`src/rtl/vga_sync_gen.sv`:
```
// vga_sync_gen: pixel-rate divider, h/v timing counters and registered sync/colour output stage.
module vga_sync_gen #(
  parameter int H_DISPLAY = 640,
  parameter int H_FRONT   = 16,
  parameter int H_SYNC    = 96,
  parameter int H_BACK    = 48,
  parameter int V_DISPLAY = 480,
  parameter int V_FRONT   = 10,
  parameter int V_SYNC    = 2,
  parameter int V_BACK    = 33,
  parameter int CLK_DIV   = 4
) (
  input  logic        clk,
  input  logic        reset,
  input  logic [11:0] graph_rgb,
  output logic [9:0]  hcount,
  output logic [9:0]  vcount,
  output logic        video_on,
  output logic        p_tick,
  output logic        frame_tick,
  output logic        hsync,
  output logic        vsync,
  output logic [11:0] rgb
);
  localparam int DW = $clog2(CLK_DIV);
  localparam logic [DW-1:0] DIV_MAX = DW'(CLK_DIV - 1);
  localparam logic [9:0] H_MAX  = 10'(H_DISPLAY + H_FRONT + H_SYNC + H_BACK - 1);
  localparam logic [9:0] V_MAX  = 10'(V_DISPLAY + V_FRONT + V_SYNC + V_BACK - 1);
  localparam logic [9:0] H_VIS  = 10'(H_DISPLAY);
  localparam logic [9:0] V_VIS  = 10'(V_DISPLAY);
  localparam logic [9:0] HS_ON  = 10'(H_DISPLAY + H_FRONT);
  localparam logic [9:0] HS_OFF = 10'(H_DISPLAY + H_FRONT + H_SYNC);
  localparam logic [9:0] VS_ON  = 10'(V_DISPLAY + V_FRONT);
  localparam logic [9:0] VS_OFF = 10'(V_DISPLAY + V_FRONT + V_SYNC);
  logic [DW-1:0] div;
  logic h_end, v_end;
  always_comb begin
    p_tick     = div == DIV_MAX;
    h_end      = hcount == H_MAX;
    v_end      = vcount == V_MAX;
    video_on   = (hcount < H_VIS) && (vcount < V_VIS);
    frame_tick = p_tick && h_end && v_end;
  end
  // Output stage samples the pre-increment counters so sync and colour share one pixel of latency.
  always_ff @(posedge clk) begin
    if (reset) begin
      div    <= '0;
      hcount <= '0;
      vcount <= '0;
      hsync  <= 1'b1;
      vsync  <= 1'b1;
      rgb    <= '0;
    end else begin
      div <= p_tick ? '0 : div + DW'(1);
      if (p_tick) begin
        hcount <= h_end ? '0 : hcount + 10'd1;
        if (h_end) vcount <= v_end ? '0 : vcount + 10'd1;
        hsync <= ~((hcount >= HS_ON) && (hcount < HS_OFF));
        vsync <= ~((vcount >= VS_ON) && (vcount < VS_OFF));
        rgb   <= video_on ? graph_rgb : 12'h000;
      end
    end
  end
endmodule
```
`config.mk`:
```
export PLATFORM = ihp-sg13g2
export DESIGN_NAME = vga_sync_gen
export DESIGN_NICKNAME = d
export VERILOG_FILES = /design/src/rtl/vga_sync_gen.sv
export SDC_FILE = /design/constraint.sdc
export NUM_CORES = 1
export LEC_CHECK = 0
export BUFFER_PORTS_ARGS = -buffer_cell sg13g2_buf_2
export CORE_ASPECT_RATIO = 0.75
export CORE_MARGIN = 20
export CORE_UTILIZATION = 49
export CTS_BUF_LIST = sg13g2_buf_8
export DETAILED_ROUTE_END_ITERATION = 8
export GPL_ROUTABILITY_DRIVEN = 0
export PLACE_DENSITY = 0.79
export SYNTH_ARGS = -nofsm -noshare
export SYNTH_HDL_FRONTEND = slang
export SYNTH_SLANG_ARGS = --single-unit
```
`constraint.sdc`:
```
create_clock -name clk -period 1.11 [get_ports clk]
set_clock_uncertainty 0.1 [all_clocks]
set_input_delay 0.0555 -clock clk [delete_from_list [all_inputs] [get_ports clk]]
set_output_delay 0.0555 -clock clk [all_outputs]
set_load 0.005 [all_outputs]
```
==> results.md, run 1 <==
* Status: complete, but fails checks
* Failing checks: negative setup slack
* Initial Utilization at 52.76%
* Die Wd at 132.0 um
* Pwr Density at 618.8 mW/mm^2
* Metal3 WL at roughly 2900 um
* Yosys top cell area share at 56.75%
* Row Count at 17
* Synth warn at 1
* Routed via count at 1,656
* Die area at 0.01438 mm^2
* Tap cells at 0
* H-Tree Depth at 3
* Cell taking the most area after synthesis: dfrbpq_1
* Fmax at 785.0 MHz
* Post-synthesis compound-gate area fraction at 5.881%
* Ratio of cells with drive above 1 in the final layout at 27.91%
* Clk slew on worst S/H paths at around 0.03 ns
* Final hold vios at 0
* Root Buffer: buf_8
* Power, Total at 2890 uW
* Top Metal Used: Metal4
* HPWL Detailed at between 5000 and 6000 um
* All-Layer GR Usage at 7.335%
* VDD IR max at slightly below 6000 uV
* RSZ-0062 raised after global routing: yes
* Area of the multi-input gates at 0.001208 mm^2
* Fin crit period at 1.274 ns
* Pin count of the biggest net entering global routing at 9
* Final Max Slew Viols at 0
* Metal4 wire len at approximately 190 um
* CTS tree: done
* DRT iter0 DRCs at 80
* Yosys cell types at 26
* Total gr overflow at 0
* Chip height at 109.0 um
* Critical path fanouts, max at 6
* Dpl ws at -0.1343 ns
* Top cells by area, synth: dfrbpq_1 (57%), xnor2_1 (7.0%), nor2_1 (5.6%)
* Setup ws final at -0.1640 ns
* Setup violators final at 28
* Max clock buf depth at 2
* Layout Cell Area excl Fill at 0.004670 mm^2
* Max-fanout violation count at 0
* Critical path launch point type: register
* Vias/cell at 5.080
* CP arrival at approximately 1.2 ns
* CTS Buf Count at 9
* Register area share after synthesis at between 50% and 60%
* Part of the cycle the worst path needs at 114.8%
* Clock sinks at 36
* Area grow syn2layout at 50.26%
* Routed Antenna Nets at 0
* Drt first pass iters at 4
* IO buf count at 50
* Xor/xnor share of the synthesized area at 9.809%
* Storage cell area at 0.001767 mm^2
* Metal2 wire length at ~4600 um
* Simple-gate share of the synthesized area at 22.25%
* Mean Syn Cell Area at roughly 18 um^2
* Global-route wire length before repair at 11,580 um
* Placed cell areas at 0.004110 mm^2
* Total core area at 0.005891 mm^2
* Latest clock arrival within the worst-skew pair at 0.17 ns
* Mapped Area at 0.003108 mm^2
* Largest family of logic cells by synthesized area: simple AND/OR/NAND/NOR gates
* Crit path required time at 1.06 ns
* HP Class: input pin to register
* Lkg Pwr at 0.1118 uW
* WS Path Type: register to register
* Slew at the pin closest to its max-slew limit at 0.2058 ns
* Max-cap violations at 0
* I/O pins at 51
* Seq cells post-synth at 36
* CP endpoint kind: register
* DRC at 0
* Final setup TNS at -2.463 ns
* Final net count at 336
* Routed WL at between 7000 and 8000 um
* Initial antenna violation count at 0
* Slew HR at roughly 90%
* Vias in the first global route at ~1,700
* Fillers at 231
* DR WL/cell at roughly 23 um
* Post-synthesis instance total at between 150 and 200
* Mux contribution to synthesized area at 0%
* # diodes at 0
* Core Util, Final at about 79%
## per-stage QoR
stage	hold slack (ns)	cells
floorplan	0.06626	206
global placement	0.1298	291
detailed placement	0.1345	291
CTS	0.01760	324
global route	0.04077	326
finish	0.03991	326
## timing repair
action                                  4_1_cts  5_1_grt
pin swaps                                     8        4
hold buffers                                 12        0
cloned                                        0        0
endpoints found under the setup margin       27       31
endpoints found under the hold margin        12        0
setup buffers                                 6        2
gates resized for setup                      10        5
## cells by family after synthesis
group | after synthesis
simple gates | 71
flops | 36
buf+inv | 25
xor+xnor | 21
compound gates | 17
other cells | 1
## where the power goes
group	total (uW)	switching [uW]	internal, uW
Combinational	135	66.0	69.4
Clock	971	360	611
Sequential	1780	7.61	1780
Total	2890	434	2460
## cell type report
| class | count | area share [%] |
|---|---|---|
| repair buffers | 111 | 23.19 |
| tie cells | 36 | 5.594 |
| clock inverters | 6 | 0.6993 |
| flip-flops and latches | 36 | 37.84 |
| clock buffers | 9 | 4.545 |
| multi-input cells | 109 | 25.87 |
| inverters | 19 | 2.253 |
## synth_stat cells, drive strengths merged
cell type,instances
xnor2,15
and4,3
tiehi,1
xor2,6
nand4,5
nor4,9
inv,19
nand3,3
a21oi,2
nor2,25
nand2b,2
a22oi,13
nor3,8
dfrbpq,36
nand2,10
or2,3
o21ai,1
buf,6
a21o,1
and2,3
## metal layers
layer   global-route usage [%]  up-vias
Metal1                       -      874
Metal2                   20.69      741
Metal3                   9.819       41
Metal4                  0.2582        0
Metal5                       0        -
## flip-flops by register name, summed over array words and instances (netlist names)
register and cells:
hcount 10, div 2, vcount 10, rgb 12
hsync 1, vsync 1
## layout by cell type, fill, tap and decap left out, types with 4 or more instances in the layout
cell type	synthesis	layout
xnor2_1	15	15
nor3_1	7	5
dfrbpq_1	36	34
buf_8	0	12
nor2_1	24	23
nand2_1	10	7
xor2_1	6	6
buf_2	2	58
nor4_2	5	5
tiehi	1	36
inv_1	19	24
buf_1	3	36
nor4_1	4	4
nand4_1	5	5
a22oi_1	13	13
dlygate4sd3_1	0	12
## worst max-delay path, cell delays in order (launching register included)
cell,delay [ns]
dfrbpq_1,0.19
and4_2,0.19
nand4_1,0.14
buf_1,0.13
buf_4,0.11
nor4_2,0.14
xnor2_1,0.12
nor2_1,0.04
## path summary, 6_finish.rpt
kind	from	to	slack, ns	cells past startpoint
min	reset	hcount[5]$_SDFFE_PP0P_	0.04	3
min reg2reg	hsync$_SDFFE_PP1P_	hsync$_SDFFE_PP1P_	0.21	2
max reg2reg	div[0]$_SDFF_PP0_	vcount[7]$_SDFFE_PP0P_	-0.16	7
max	div[0]$_SDFF_PP0_	vcount[7]$_SDFFE_PP0P_	-0.16	7
Note: power is estimated with default switching activity, not from simulation.
==> run 2, diff against run 1 <==
CORE_UTILIZATION = 58   (was 49)
MAX_ROUTING_LAYER = Metal4   (was default)
PLACE_DENSITY = 0.89   (was 0.79)
clock period = 1.6 ns   (was 1.11 ns; I/O delays follow)
==> results.md, run 2 (synthesis results as in run 1) <==
* Largest register by flop count: rgb
* Status: finished, final reports clean
* Largest register FFs at 12
* Hold bufs inserted after CTS at 7
* Final Max Slew Viols at 0
* Latest clock arrival within the worst-skew pair at about 0.17 ns
* Min-delay src: graph_rgb[11]
* Vias/cell at 5.294
* Slew at the pin closest to its max-slew limit at 0.2531 ns
* Area grow syn2layout at 34.56%
* CP arrival at 1.27 ns
* IO buf count at 50
* Initial Utilization at between 60 and 70%
* Routed WL at 6273 um
* Power, Total at 1969 uW
* Root Buffer: buf_8
* GR Metal4 Demand/Resource at 0%
* Worst R2R End: vcount[4]$_SDFFE_PP0P_
* # diodes at 0
* Tap cells at 0
* Global-route wire length before repair at 9950 um
* Routed Antenna Nets at 0
* Max-cap violations at 0
* Max clock buf depth at 2
* Critical path launch point type: register
* Final net count at 291
* HP Class: input pin to register
* Chip height at about 100 um
* Critical path fanouts, max at 8
* Die area at 0.01288 mm^2
* Vias in the first global route at about 1,500
* Post-cts sizing count at 0
* Total core area at 0.005080 mm^2
* Crit path required time at between 1 and 1.5 ns
* Part of the cycle the worst path needs at 90.91%
* All-Layer GR Usage at 9.814%
* CTS tree: done
* CP endpoint kind: output port
* Fmax at just under 700 MHz
* DRT iter0 DRCs at 87
* Drt first pass iters at 4
* Final hold vios at 0
* Pin count of the biggest net entering global routing at 9
* Commonest non-fill, non-tap cell in the layout: buf_2
* Fin crit period at 1.455 ns
* Setup violators final at 0
* Metal2 Usage GRT at between 10% and 20%
* DR WL/cell at 22.48 um
* Ratio of cells with drive above 1 in the final layout at 25.09%
* # Post-CTS Setup Buffers at 0
* Grt Metal3 use at 9.678%
* Reg2reg start: div[0]$_SDFF_PP0_
* Highest-count cells in the layout ignoring fill and taps: buf_2 (50), dfrbpq_1 (36), tiehi (36), nor2_1 (24), inv_1 (23)
* VDD IR max at 3898 uV
* Slew HR at 89.91%
* DRC at 0
* Clk slew on worst S/H paths at 0.03 ns
* Row Count at 16
* Total gr overflow at 0
* Pwr Density at 470.7 mW/mm^2
* Hold Crit Depth at 3
* HPWL Detailed at 4820 um
* RSZ-0062 raised after global routing: no
* Lkg Pwr at 0.08470 uW
* Layer with the highest usage: Metal2
* Die Wd at 124.5 um
* Biggest regs: rgb (12), hcount (10), vcount (10)
* Final setup TNS at 0 ns
* I/O pins at 51
* Max-fanout violation count at 0
* Hold path endpoint: rgb[11]$_SDFFE_PP0P_
* Depth of the worst register-to-register path at 6
* Clock sinks at 36
* Routed via count at approximately 1,500
* WS Path Type: register to output port
* CTS Buf Count at 9
* Reg2reg setup slack at 0.17 ns
* H-Tree Depth at 3
* Initial antenna violation count at 0
[run 2: where the power goes]
part           switching [uW]  total, uW  internal [uW]
Sequential               6.33       1240           1230
Combinational            36.8       69.3           32.5
Clock                     241        661            420
[run 2: final cells by class]
cell class / instances / area, um^2
Multi-Input combinational cell: 109 / 1179
Inverter: 19 / 103.4
Clock buffer: 9 / 212.3
Fill cell: 190 / 898.1
Clock inverter: 4 / 21.77
Tie cell: 36 / 261.3
Sequential cell: 36 / 1764
Timing Repair Buffer: 66 / 640.5
[run 2: worst max path at each step]
stage,startpoint,to,slack (ns),cells after the start
5_1_grt,hcount[5]$_SDFFE_PP0P_,frame_tick,0.06,6
4_1_cts,hcount[5]$_SDFFE_PP0P_,frame_tick,0.15,6
3_3_place_gp,div[0]$_SDFF_PP0_,vcount[9]$_SDFFE_PP0P_,0.25,6
3_5_place_dp,div[0]$_SDFF_PP0_,vcount[4]$_SDFFE_PP0P_,0.18,6
6_report,hcount[5]$_SDFFE_PP0P_,frame_tick,0.15,6
2_1_floorplan,div[0]$_SDFF_PP0_,hcount[9]$_SDFFE_PP0P_,0.43,5
[run 2: through the flow]
stage               util [%]  std cells  setup WS (ns)  hold WS (ns)  instance area, um^2
finish                 82.32        279         0.1454     0.0004952                 4182
global route           82.32        279        0.05836      0.007237                 4182
CTS                    82.32        279         0.1492      0.001627                 4182
detailed placement     75.46        259         0.1775        0.1628                 3834
global placement       75.46        259         0.2523        0.1552                 3834
floorplan                  -        206         0.4316       0.09076                 3362
[run 2: layer usage]
layer | routed length (um) | part of all wire (%) | up-vias
Metal5 | 0 | 0 | -
Metal4 | 213 | 3.4 | 0
Metal3 | 2442 | 39 | 33
Metal2 | 3618 | 58 | 659
Metal1 | - | - | 785
[run 2: critical path, cell delays in order, from the launching register on]
cell      delay, ns
dfrbpq_1       0.23
nor2_1         0.09
nand4_1        0.25
buf_4          0.18
nor2_2         0.15
and2_1         0.13
buf_2          0.07
==> run 3, diff against run 2 <==
CORE_UTILIZATION = 56   (was 58)
CTS_BUF_LIST = sg13g2_buf_16   (was sg13g2_buf_8)
PLACE_DENSITY = 0.86   (was 0.89)
==> results.md, run 3 (synthesis results as in run 1) <==
* Status: finished, final reports clean
* Die Wd at between 100 and 150 um
* H-Tree Depth at 3
* Routed Antenna Nets at 0
* Chip height at 104.5 um
* Ratio of cells with drive above 1 in the final layout at 24.91%
* Global-route wire length before repair at 10,530 um
* Routed WL at 6774 um
* Final Max Slew Viols at 0
* Metal2 Usage GRT at a little over a fifth
* Lkg Pwr at between 0.08 and 0.09 uW
* Clk slew on worst S/H paths at ~0.020 ns
* DR WL/cell at 24.45 um
* Initial Utilization at 60.15%
* CP endpoint kind: register
* Crit path required time at 1.54 ns
* Max clock buf depth at 2
* Highest-count cells in the layout ignoring fill and taps: buf_2 (50), dfrbpq_1 (36), tiehi (36), nor2_1 (24), inv_1 (23)
* Fin crit period at 1.446 ns
* Largest register by flop count: rgb
* Vias/cell at ~5.4
* I/O pins at 51
* CTS Buf Count at 9
* Initial antenna violation count at 0
* Total core area at 0.005167 mm^2
* Clock sinks at 36
* Die area at 0.01317 mm^2
* Max-fanout violation count at 0
* Commonest non-fill, non-tap cell in the layout: buf_2
* Crit path cell chain: and4_2, nand4_1, buf_1, nor4_2, xnor2_1, nor2_1
* Setup violators final at 0
* GR Metal4 Demand/Resource at 0.3630%
* Largest register FFs at 12
* Routed via count at 1,508
* Pwr Density at 563.7 mW/mm^2
* Critical path launch point type: register
* CP arrival at 1.39 ns
* Root Buffer: buf_16
* Max incr delay on CP at 0.24 ns
* Hold Crit Depth at 3
* All-Layer GR Usage at 10.43%
* Power, Total at around 2400 uW
* Depth of the worst register-to-register path at 6
* Post-cts sizing count at 0
* Tap cells at 0
* Hold bufs inserted after CTS at 4
* Final setup TNS at 0 ns
* # Post-CTS Setup Buffers at 0
* Vias in the first global route at 1,548
* Area grow syn2layout at 39.29%
* Row Count at 16
* Total gr overflow at 0
* DRC at 0
* HP Class: input pin to register
* DRT iter0 DRCs at between 100 and 150
* HPWL Detailed at 4720 um
* Layer with the highest usage: Metal2
* RSZ-0062 raised after global routing: no
* IO buf count at 50
* Hold slack final at 0.005842 ns
* Fmax at 691.6 MHz
* Slew at the pin closest to its max-slew limit at between 0.2 and 0.25 ns
* Final net count at 289
* Drt first pass iters at 4
* Grt Metal3 use at about a tenth
* # diodes at 0
* Crit-path slowest cell: and4_2
* Slew HR at 90.61%
* CTS tree: done
* Core Util, Final at 83.78%
* Latest clock arrival within the worst-skew pair at 0.16 ns
* Biggest regs: rgb (12), hcount (10), vcount (10)
* Critical path fanouts, max at 5
* WS Path Type: register to register
* Pin count of the biggest net entering global routing at 9
* Max-cap violations at 0
* VDD IR max at between 3000 and 4000 uV
* Part of the cycle the worst path needs at 90.37%
* Final hold vios at 0
==> run 3: final timing paths <==
path / from / to / slack, ns
hold reg to reg: div[0]$_SDFF_PP0_ / div[0]$_SDFF_PP0_ / 0.20
hold / removal: graph_rgb[3] / rgb[3]$_SDFFE_PP0P_ / 0.006
setup / recovery: div[0]$_SDFF_PP0_ / vcount[9]$_SDFFE_PP0P_ / 0.15
setup reg to reg: div[0]$_SDFF_PP0_ / vcount[9]$_SDFFE_PP0P_ / 0.15
==> run 3: per-stage QoR <==
step / cells / cell area [um^2] / worst slack, ns
floorplan: 206 / 3362 / 0.4316
global placement: 260 / 3834 / 0.2708
detailed placement: 260 / 3834 / 0.2424
CTS: 277 / 4329 / 0.1667
global route: 277 / 4329 / 0.05238
finish: 277 / 4329 / 0.1541
==> run 3: power breakdown <==
| group | internal [uW] | switching [uW] |
|---|---|---|
| sequential | 1230 | 6.60 |
| clock | 823 | 312 |
| combinational | 28.6 | 37.1 |
==> run 3: final cells by class <==
cell class,count,area [um^2]
inverters,19,103.4
multi-input cells,109,1179
tie cells,36,261.3
repair buffers,64,591.5
clock inverters,4,21.77
clock buffers,9,408.2
flip-flops and latches,36,1764
fillers,185,838.3
==> run 3: critical path, delay by kind of cell (launching register included) <==
| kind | cells | cell delay (ns) |
|---|---|---|
| DFF | 1 | 0.21 |
| and+or+nand+nor | 4 | 0.69 |
| buffers and inverters | 1 | 0.20 |
| xor gates and xnor gates | 1 | 0.12 |
==> run 3: layer usage <==
layer	wire length, um	part of all wire [%]
Metal5	0	0
Metal4	319	4.7
Metal3	2586	38
Metal2	3868	57
